==> src/rtl/demux1x4_buf.sv <==
// Registered 1-to-4 demultiplexer with a one-entry skid buffer per channel.
// Optional accepted-word counter enabled by defining DEMUX1X4_BUF_COUNT_EN.
module demux1x4_buf #(
    parameter int WIDTH    = 16,
    parameter int RR_START = 0
) (
    input  logic               clk,
    input  logic               reset,
    input  logic [WIDTH-1:0]   in_data,
    input  logic               in_valid,
    output logic               in_ready,
    input  logic [1:0]         select,
    input  logic               auto_mode,
    output logic [4*WIDTH-1:0] out_data,
    output logic [3:0]         out_valid,
    input  logic [3:0]         out_ready,
    output logic [1:0]         rr_ptr,
    output logic [15:0]        word_count
);

    // Handshake: a word moves on any cycle where valid and ready are both high.
    // in_ready is derived only from the destination channel, never from in_valid.
    logic [1:0] dst;
    logic       accept;

    assign dst      = auto_mode ? rr_ptr : select;
    assign in_ready = ~out_valid[dst] | out_ready[dst];
    assign accept   = in_valid & in_ready;

    // A refill takes priority over a drain, so a draining buffer never bubbles.
    always_ff @(posedge clk) begin
        if (reset) begin
            out_valid <= 4'b0000;
            out_data  <= '0;
        end else begin
            for (int i = 0; i < 4; i++) begin
                if (accept && (dst == 2'(i))) begin
                    out_valid[i]                <= 1'b1;
                    out_data[i*WIDTH +: WIDTH]  <= in_data;
                end else if (out_ready[i]) begin
                    out_valid[i] <= 1'b0;
                end
            end
        end
    end

    // Pointer only moves on accepts in auto mode; stalls never skip a channel.
    always_ff @(posedge clk) begin
        if (reset) begin
            rr_ptr <= 2'(RR_START);
        end else if (accept && auto_mode) begin
            rr_ptr <= rr_ptr + 2'd1;
        end
    end

`ifdef DEMUX1X4_BUF_COUNT_EN
    logic [15:0] count_q;

    always_ff @(posedge clk) begin
        if (reset) begin
            count_q <= 16'h0000;
        end else if (accept) begin
            count_q <= count_q + 16'h0001;
        end
    end

    assign word_count = count_q;
`else
    assign word_count = 16'h0000;
`endif

endmodule
==> config.mk <==
export PLATFORM = ihp-sg13g2
export DESIGN_NAME = demux1x4_buf
export DESIGN_NICKNAME = d
export VERILOG_FILES = /design/src/rtl/demux1x4_buf.sv
export SDC_FILE = /design/constraint.sdc
export NUM_CORES = 1
export LEC_CHECK = 0
export ABC_AREA = 1
export BUFFER_PORTS_ARGS = -buffer_cell sg13g2_buf_2
export CAP_MARGIN = 20
export CORE_AREA = 22 22 139 142
export CTS_CLUSTER_DIAMETER = 30
export DETAILED_ROUTE_END_ITERATION = 10
export DIE_AREA = 0 0 161 164
export PLACE_DENSITY = 0.79
export SETUP_SLACK_MARGIN = 0.5
export SLEW_MARGIN = 40
export SYNTH_ARGS = -nofsm -noshare
export SYNTH_HDL_FRONTEND = slang
export SYNTH_SLANG_ARGS = --single-unit
==> constraint.sdc <==
create_clock -name clk -period 4.1 [get_ports clk]
set_clock_uncertainty 0.1 [all_clocks]
set_input_delay 1.025 -clock clk [delete_from_list [all_inputs] [get_ports clk]]
set_output_delay 1.025 -clock clk [all_outputs]
set_load 0.01 [all_outputs]
* Word-level counts from Yosys, hierarchy flattened
Index checks and enable logic that the tools add are counted.
Operators by class: $add $sub $neg 1, bitwise operators 3, reduce and logical (&&, ||, !) cells 10, equal/unequal tests 3, multiplexer cells 13, order comparisons 1
Operators by type and width (number):
- $mux 1 | 10
- $reduce_bool 2->1 | 4
- $logic_and 1x1->1 | 5
- $bmux 1 s2 | 2
- $eq 2x2->1 const B | 2
- $lt 2x3->1 const B | 1
- $add 2x1->2 const B | 1
- $eq 2x1->1 const B | 1
- $logic_not 2->1 | 1
- $mux 2 | 1
- $and 1x1->1 | 1
- $not 1->1 | 1
- $or 1x1->1 | 1
Word-level totals: flip-flop bits (word level) 70, bits of input ports 26

* Logic depth before layout (Yosys ltp)
Gate-level depths: netlist of the first run.
word-level depth 8, gate-level depth with buffers 14, mapped depth without buffers 11

* Worst setup path after synthesis of the first run
No wires, ideal clock.
kind input to output, start in auto_mode, end out in_ready, cell stages on the path 10, path slack 1307 ps, arrival 1668 ps, buffers on the path 2, required time 2975 ps, cell sequence inv_2 > nand2_2 > nand2_2 > nor2_2 > nand2_1 > nand2_1 > nor2_1 > nand2_2 > buf_8 > buf_2
Between the ends: cells in the longest elaborated chain, start to end 5
RTL lines:
- from (decl) | RTL line 13 | input logic auto_mode,
- $mux 2 * | RTL line 26 | assign dst = auto_mode ? rr_ptr : select;
- $bmux 1 s2 | RTL line 27 | assign in_ready = ~out_valid[dst] | out_ready[dst];
- $mux 1 (implied by the code) | RTL line 27
- $not 1->1 | RTL line 27
- $or 1x1->1 * | RTL line 27
- to (decl) | RTL line 11 | output logic in_ready,
Mark *: on every way between the ends. The rest lies on a longest branch, timed or not. The select of a mux whose other input is x is not followed.

* Worst setup path in the final report of the first run
Ends and elaborated chain as after synthesis.

==> flow_metrics.tcl, run 1 <==
set metrics [dict create \
    status "complete, but fails checks" \
    violations "max-fanout violations" \
    p_leak_nw 354 \
    synth.area.top_cells "dfrbpq_1 49%, nand4_1 10%, nor2b_1 8.7%" \
    critical_path_class "input port to output pin" \
    insertion_delay_ns 0.33 \
    num_vias 3453 \
    power_density_nw_per_um2 192 \
    wirelength_um 15700 \
    fin_tns_setup_ns 0 \
    ys_seq_elements 70 \
    drc_errors 0 \
    gp_congestion 0.576 \
    worstPathRequired_ns 2.97 \
    synth_common_cells "82 x nand2_1, 70 x dfrbpq_1, 67 x nor2b_1" \
    core_area_um2 13700 \
    cp-start-kind "input port" \
    finalPower_mw 1.68 \
    tritoncts "done" \
    taps 0 \
    ctsResizeCount 0 \
    dp_hpwl_um 12800 \
    synthToLayoutAreaGrowth_pct 25.4 \
    synthCells 457 \
    grt_setup_unrepaired "false" \
    slowest_stage "buf_2" \
    ir_drop_uv 2290 \
    post-place-ws_ns 1.17 \
    use_metal3 0.129 \
    finalSetupViolCount 0 \
    grt_pass1_vias 3421 \
    reg2regPathDepth 13 \
    dieArea_um2 26400 \
    slew_violations 0 \
    die_h_um 164 \
    synth_top_area_share 0.491 \
    drv_fanout 1 \
    antenna_cells 0 \
    grt_max_degree 17 \
    cts_setup_buffers 0 \
    grt_busiest_layer "Metal2" \
    drt_iter0_drc 197 \
    hold_class "register to register" \
    antenna_left 0 \
    maxCapViolCount 0 \
    grtUsagemetal4 0.000884 \
    grt_use_metal2 0.203 \
    antenna_found_initial 0 \
    end_kind "output pin" \
    yosysMostFrequentCell "nand2_1" \
    holdBufCountCts 0 \
    num_rows 31 \
    firstDrtPassIters 4 \
    port_buffers 96 \
    clockRootBuffer "buf_4" \
    via_per_inst 5.22 \
    slowest_delay_ns 0.12 \
    grt_first_pass_wirelength_um 23400 \
    cts_buffers 17 \
    wl_per_cell_um 23.6 \
    layout_min_cycle_time_ns 2.96 \
    synth_area_um2 6980 \
    die_w_um 161 \
    cts.clk_slew.worst_paths_ns 0.03 \
    synth_flop_cell "dfrbpq_1" \
    htreeDepth 4 \
    drive_above_1_share 0.215 \
    fin_util 0.640 \
    synth_seq_area_share 0.491 \
    grtUsageTotal 0.0809 \
    start_util 0.511 \
    cts_max_path_buffers 2 \
    cts_sinks 70 \
    worstPathArrival_ns 1.83 \
    finalNetCount 680 \
    synth_cell_types 21 \
    yosys.area.top_type "dfrbpq_1" \
    crit_fanout 6 \
    worstPathCellList "buf_2, nand2_1, nand2_2, nor2_2, nand2_1, nand2_1, nor2_1, nand2_2, buf_2" \
    hold_viol 0 \
    io_pins 113 \
    hold_depth 2 \
    grt-ovfl-total 0 \
    crit_top_cell "nand2_1" \
    fin_crit_sh 0.721 \
    yosys_warnings 1 \
    holdWs_ns 0.218 \
    worst_pin_slew_ns 0.250 \
    fin_ws_ns 1.14 \
    clock.fmax_ghz 0.338 \
    syn-mean-instance-area_um2 15.3 \
    relSlewSlack 0.900 \
]
==> critical path: cells and delay by family <==
kind / cells / cell delay, ns
and+or+nand+nor: 7 / 0.60
buffers and inverters: 2 / 0.21
==> cells by family after synthesis <==
logic type	synth area share
buffers and inverters	0.0941
flip-flops	0.491
AND/OR/NAND/NOR	0.406
other	0.00208
AO/OA/AOI/OAI	0.00650
==> state kept, by name, summed over array words and instances, names as in the netlist <==
register / flops
rr_ptr: 2
out_data: 64
out_valid: 4
==> power by group <==
part / internal, mW / switching, mW
clock network: 0.301 / 0.195
logic: 0.0905 / 0.107
registers: 0.974 / 0.0116
total: 1.37 / 0.314
==> final timing paths <==
kind                                                 from                        end  slack [ns]
worst min-delay path            out_valid[2]$_SDFFE_PP0P_  out_valid[2]$_SDFFE_PP0P_        0.22
worst max register to register     rr_ptr[1]$_SDFFE_PP0P_  out_data[20]$_SDFFE_PP0P_        2.22
worst max-delay path                            auto_mode                   in_ready        1.14
worst min register to register  out_valid[2]$_SDFFE_PP0P_  out_valid[2]$_SDFFE_PP0P_        0.22
==> through the flow <==
step	cell area, um2	std cells
2_1_floorplan	7590	541
3_3_place_gp	8310	635
3_5_place_dp	8310	635
4_1_cts	8750	662
5_1_grt	8750	662
6_report	8750	662
==> per-layer routing <==
layer   vias to the layer above  wire length (um)
Metal2                     1545              8130
Metal5                        -                 0
Metal4                        0               454
Metal3                       78              7070
Metal1                     1830                 -
==> final cells by class <==
cell class / count / area (um2)
clock buffer: 17 / 392
inverter: 27 / 149
fill: 732 / 4920
timing repair buffer: 145 / 1230
clock inverter: 10 / 54.4
multi-input combinational: 307 / 2880
sequential: 70 / 3430
tie: 86 / 624
==> cells in the final DEF (no fill, tap or decap), drive strengths merged <==
cell type | synthesis | layout
a21oi | 5 | 5
buf | 51 | 162
dfrbpq | 70 | 70
inv | 27 | 37
nand2 | 87 | 87
nand2b | 68 | 68
nand3 | 9 | 9
nand4 | 65 | 65
nor2 | 4 | 4
nor2b | 68 | 68
nor3 | 1 | 1
tiehi | 1 | 70
tielo | 1 | 16
Note: power is estimated with default switching activity, not from simulation.
==> inputs of run 2 (changes only) <==
--- a/config.mk
+++ b/config.mk
@@ -8,11 +8,11 @@
 export ABC_AREA = 1
 export BUFFER_PORTS_ARGS = -buffer_cell sg13g2_buf_2
 export CAP_MARGIN = 20
-export CORE_AREA = 22 22 139 142
+export CORE_AREA = 22 22 143 146
 export CTS_CLUSTER_DIAMETER = 30
 export DETAILED_ROUTE_END_ITERATION = 10
-export DIE_AREA = 0 0 161 164
-export PLACE_DENSITY = 0.79
+export DIE_AREA = 0 0 165 168
+export PLACE_DENSITY = 0.77
 export SETUP_SLACK_MARGIN = 0.5
 export SLEW_MARGIN = 40
 export SYNTH_ARGS = -nofsm -noshare
==> constraint.sdc (replaced) <==
create_clock -name clk -period 2.62 [get_ports clk]
set_clock_uncertainty 0.1 [all_clocks]
set_input_delay 0.655 -clock clk [delete_from_list [all_inputs] [get_ports clk]]
set_output_delay 0.655 -clock clk [all_outputs]
set_load 0.01 [all_outputs]
==> flow_metrics.tcl, run 2 (synthesis gave the netlist of run 1 again) <==
set metrics [dict create \
    gp_congestion 0.555 \
    via_per_inst 5.27 \
    relSlewSlack 0.875 \
    final_common_cell "buf_2" \
    grt_pass1_vias 3554 \
    finalSetupViolCount 0 \
    die_h_um 168 \
    cts_buffers 17 \
    port_buffers 96 \
    drive_above_1_share 0.223 \
    worstPathRequired_ns 1.87 \
    cp-start-kind "input port" \
    ir_drop_uv 3320 \
    finalNetCount 685 \
    fin_util 0.606 \
    die_w_um 165 \
    seqPwrFrac 0.588 \
    antenna_found_initial 0 \
    status "complete, but fails checks" \
    largest_reg_flops 64 \
    worst_pin_slew_ns 0.314 \
    switchingPower_mw 0.486 \
    start_util 0.479 \
    fillCellCount 818 \
    grt_max_degree 17 \
    synthToLayoutAreaGrowth_pct 26.5 \
    hold_class "register to register" \
    grtUsageTotal 0.0778 \
    drt_iter0_drc 197 \
    antenna_cells 0 \
    dp.cells 635 \
    cts.clk_slew.worst_paths_ns 0.03 \
    drc_errors 0 \
    switching_share 0.185 \
    taps 0 \
    p_leak_nw 400 \
    dieArea_um2 27700 \
    pwr-share-comb 0.120 \
    core_area_um2 14600 \
    wirelength_um 16200 \
    holdBufCountCts 0 \
    fin_ws_ns 0.526 \
    clock.fmax_ghz 0.478 \
    post-place-ws_ns 0.260 \
    hold_viol 0 \
    reg2reg_from "rr_ptr[1]$_SDFFE_PP0P_" \
    pwr-share-clk 0.292 \
    dp_hpwl_um 13200 \
    cts_max_path_buffers 2 \
    critical_path_class "input port to output pin" \
    clockRootBuffer "buf_4" \
    slew_violations 0 \
    reg2regPathDepth 14 \
    grt-ovfl-total 0 \
    maxCapViolCount 0 \
    io_pins 113 \
    tritoncts "done" \
    rrSetupSlack_ns 0.81 \
    wl_per_cell_um 24.3 \
    final_cell_mix "98 x buf_2, 80 x nand2_1, 70 x dfrbpq_1, 70 x tiehi, 66 x nor2b_1" \
    finalPower_mw 2.63 \
    internal-power_mw 2.14 \
    cts_sinks 70 \
    drv_fanout 1 \
    fin_tns_setup_ns 0 \
    violations "max-fanout violations" \
    num_rows 32 \
    grt_first_pass_wirelength_um 23700 \
    antenna_left 0 \
    fin_crit_sh 0.799 \
    insertion_delay_ns 0.33 \
    num_vias 3518 \
    regArea_um2 3430 \
    regMostFlops "out_data" \
    largest_registers "out_data (64), out_valid (4), rr_ptr (2)" \
    worstPathArrival_ns 1.34 \
    r2r-end "out_data[53]$_SDFFE_PP0P_" \
    end_kind "output pin" \
    firstDrtPassIters 4 \
    crit_end "in_ready" \
    crit_fanout 6 \
    multi_input_area_um2 2890 \
    power_density_nw_per_um2 297 \
    layout_min_cycle_time_ns 2.09 \
    crit_start "auto_mode" \
    grt_setup_unrepaired "true" \
    htreeDepth 4 \
    final-instance-count-excl-fill 667 \
]
-- run 2: cell count changes in the layout (fill, tap and decap cells not counted), sizes merged --
| cell | change |
|---|---|
| buf | +5 |
-- run 2: routing by layer --
layer / wire length, um / up-vias / GRT usage / share of wire
Metal1: - / 1846 / - / -
Metal2: 8780 / 1584 / 0.197 / 0.54
Metal3: 6990 / 88 / 0.122 / 0.43
Metal4: 433 / 0 / 0.000325 / 0.027
Metal5: 0 / - / 0 / 0
-- run 2: worst min path at each step --
| stage | slack (ns) | end | cells past startpoint | from |
|---|---|---|---|---|
| 2_1_floorplan | 0.21 | out_valid[0]$_SDFFE_PP0P_ | 2 | out_valid[0]$_SDFFE_PP0P_ |
| 3_3_place_gp | 0.21 | out_valid[3]$_SDFFE_PP0P_ | 2 | out_valid[3]$_SDFFE_PP0P_ |
| 3_5_place_dp | 0.21 | out_valid[3]$_SDFFE_PP0P_ | 2 | out_valid[3]$_SDFFE_PP0P_ |
| 4_1_cts | 0.22 | out_valid[3]$_SDFFE_PP0P_ | 2 | out_valid[3]$_SDFFE_PP0P_ |
| 5_1_grt | 0.23 | out_valid[3]$_SDFFE_PP0P_ | 2 | out_valid[3]$_SDFFE_PP0P_ |
| 6_report | 0.22 | out_valid[0]$_SDFFE_PP0P_ | 2 | out_valid[0]$_SDFFE_PP0P_ |
-- run 2: final cells by class --
type                       instances  share of cell area
sequential                        70               0.388
clock buffer                      17              0.0444
multi-input combinational        307               0.327
timing repair buffer             150               0.146
inverter                          27              0.0169
clock inverter                    10             0.00617
tie                               86              0.0707
-- run 2: what timing repair did --
item | CTS | global route
setup endpoints to repair | 1 | 6
cloned | 0 | 0
setup buffers | 2 | 3
resized for setup | 2 | 2
pin swaps | 1 | 2
-- run 2: per-stage QoR --
step | cell area (um2) | hold slack (ns)
3_5_place_dp | 8310 | 0.206
4_1_cts | 8790 | 0.218
2_1_floorplan | 7590 | 0.208
3_3_place_gp | 8310 | 0.206
6_report | 8830 | 0.219
5_1_grt | 8830 | 0.233
-- run 2: power by group through the flow --
stage / registers, mW / logic [mW] / clock network [mW]
6_report: 1.54 / 0.315 / 0.768
5_1_grt: 1.55 / 0.345 / 0.822
4_1_cts: 1.54 / 0.310 / 0.782
3_5_place_dp: 1.56 / 0.306 / 0
3_3_place_gp: 1.56 / 0.299 / 0
2_1_floorplan: 1.57 / 0.199 / 0
-- run 2: worst max-delay path: stages --
cell and delay (ns):
buf_2 0.09, inv_2 0.06, nand2_2 0.05, nand2_2 0.07, nand2_1 0.08, nor2b_1 0.07, nor2_1 0.05, nand2_1 0.05
nand2_2 0.07, buf_8 0.09
==> inputs of run 3 (changes only) <==
==> constraint.sdc (replaced) <==
create_clock -name clk -period 1.8 [get_ports clk]
set_clock_uncertainty 0.1 [all_clocks]
set_input_delay 0.45 -clock clk [delete_from_list [all_inputs] [get_ports clk]]
set_output_delay 0.45 -clock clk [all_outputs]
set_load 0.01 [all_outputs]
==> flow_metrics.tcl, run 3 (synthesis gave the netlist of run 1 again) <==
set metrics [dict create \
    status "complete, but fails checks" \
    violations "max-fanout violations" \
    grt_busiest_layer "Metal2" \
    power_density_nw_per_um2 404 \
    worst_pin_slew_ns 0.209 \
    dieArea_um2 27700 \
    grt_use_metal2 0.207 \
    hold_class "input port to register" \
    die_w_um 165 \
    critical_path_class "register to output pin" \
    final_common_cell "buf_2" \
    worstPathRequired_ns 1.25 \
    postPlaceCellArea_um2 8580 \
    wl_per_cell_um 24.8 \
    fin_util 0.676 \
    worstPathArrival_ns 1.23 \
    grtUsagemetal4 0.00537 \
    internal-power_mw 3.21 \
    firstDrtPassIters 5 \
    num_vias 3757 \
    antenna_cells 0 \
    finalInstanceArea_um2 9850 \
    finalSetupViolCount 0 \
    clockRootBuffer "buf_4" \
    critPathBufInv 2 \
    cts.clk_slew.worst_paths_ns 0.03 \
    crit_top_cell "nand2_2" \
    grt_max_degree 17 \
    grt-ovfl-total 0 \
    crit_fanout 6 \
    io_pins 113 \
    largest_registers "out_data (64), out_valid (4), rr_ptr (2)" \
    layout_min_cycle_time_ns 1.78 \
    hold_viol 0 \
    regMostFlops "out_data" \
    tritoncts "done" \
    cp.depth 9 \
    gp_congestion 0.533 \
    synthToLayoutAreaGrowth_pct 41.2 \
    use_metal3 0.117 \
    ir_drop_uv 7290 \
    maxCapViolCount 0 \
    final_cell_mix "102 x buf_2, 73 x nand2_1, 70 x tiehi" \
    htreeDepth 4 \
    switchingPower_mw 0.765 \
    grtUsageTotal 0.0796 \
    slew_violations 0 \
    relSlewSlack 0.917 \
    antenna_left 0 \
    wirelength_um 17400 \
    num_rows 32 \
    core_area_um2 14600 \
    via_per_inst 5.37 \
    end_kind "output pin" \
    fin_tns_setup_ns 0 \
    largest_reg_flops 64 \
    slowest_stage "dfrbpq_2" \
    worstPathCellList "nand2_2, nand2_2, nand2_2, nor2b_1, nor2_1, nand2_2, nand2_2, buf_8, buf_8" \
    taps 0 \
    hold_depth 2 \
    insertion_delay_ns 0.33 \
    grt_setup_unrepaired "true" \
    fin_crit_sh 0.990 \
    dp_hpwl_um 13000 \
    p_leak_nw 367 \
    slowest_delay_ns 0.20 \
    reg2regPathDepth 15 \
    antenna_found_initial 0 \
    start_util 0.479 \
    finalPower_mw 3.98 \
    cts_buffers 17 \
    pwr-share-comb 0.147 \
    seqPwrFrac 0.564 \
    finalNetCount 717 \
    grt_pass1_vias 3597 \
    pwr-share-clk 0.288 \
    drt_iter0_drc 213 \
    cp-start-kind "register" \
    port_buffers 96 \
    drc_errors 0 \
    clock.fmax_ghz 0.561 \
    final-instance-count-excl-fill 699 \
    drv_fanout 1 \
    die_h_um 168 \
    grt_first_pass_wirelength_um 24100 \
    switching_share 0.192 \
    drive_above_1_share 0.336 \
    cp_top_family "simple AND/OR/NAND/NOR gates" \
    cts_sinks 70 \
    dp.cells 650 \
    cts_max_path_buffers 2 \
]
## run 3: cell count changes in the layout (fill, tap and decap cells not counted), sizes merged
cell | previous run | this run
buf | 167 | 199
## run 3: worst paths after layout
kind                                to                 startpoint  slack [ns]
min          out_valid[2]$_SDFFE_PP0P_                      reset        0.20
min reg2reg  out_valid[2]$_SDFFE_PP0P_  out_valid[2]$_SDFFE_PP0P_        0.22
max                           in_ready     rr_ptr[0]$_SDFFE_PP0P_        0.02
max reg2reg  out_data[48]$_SDFFE_PP0P_     rr_ptr[0]$_SDFFE_PP0P_        0.07
## run 3: per-layer routing
layer | part of all wire | wire length (um)
Metal3 | 0.40 | 7030
Metal2 | 0.53 | 9180
Metal5 | 0.0019 | 33
Metal4 | 0.065 | 1130
## run 3: metrics by stage
stage          hold slack (ns)  setup slack, ns
6_report                 0.202           0.0186
4_1_cts                  0.196            0.103
3_3_place_gp             0.217          0.00715
3_5_place_dp             0.218          -0.0623
2_1_floorplan            0.218            0.200
5_1_grt                  0.184          -0.0526
## run 3: worst reg2reg max path, stage delays in order (launching register included)
cell	delay [ns]
dfrbpq_2	0.20
nand2_2	0.05
nand2_2	0.12
nand2_2	0.06
nor2b_1	0.06
nor2_1	0.10
nand2_2	0.07
nand2_2	0.06
buf_8	0.08
buf_2	0.07
buf_8	0.07
buf_16	0.07
nand3_1	0.18
buf_2	0.17
nand2b_1	0.05
nor2b_2	0.10
## run 3: area by class of cell
cell class / count / area (um2)
fillers: 722 / 4720
flip-flops and latches: 70 / 3430
multi-input cells: 307 / 3070
repair buffers: 182 / 2110
tie cells: 86 / 624
clock buffers: 17 / 392
inverters: 27 / 163
clock inverters: 10 / 54.4
## run 3: timing repair
action,CTS,global route
setup endpoints to repair,70,72
cloned,0,0
hold buffers,0,0
setup buffers,12,10
resized for setup,40,61
pin swaps,15,6
## run 3: power groups by stage
stage,logic [mW],clock network [mW],registers (mW)
after global routing,0.633,1.22,2.25
after floorplan,0.303,0,2.28
after global placement,0.462,0,2.26
after detailed placement,0.470,0,2.27
after CTS,0.508,1.16,2.25
final,0.586,1.15,2.25
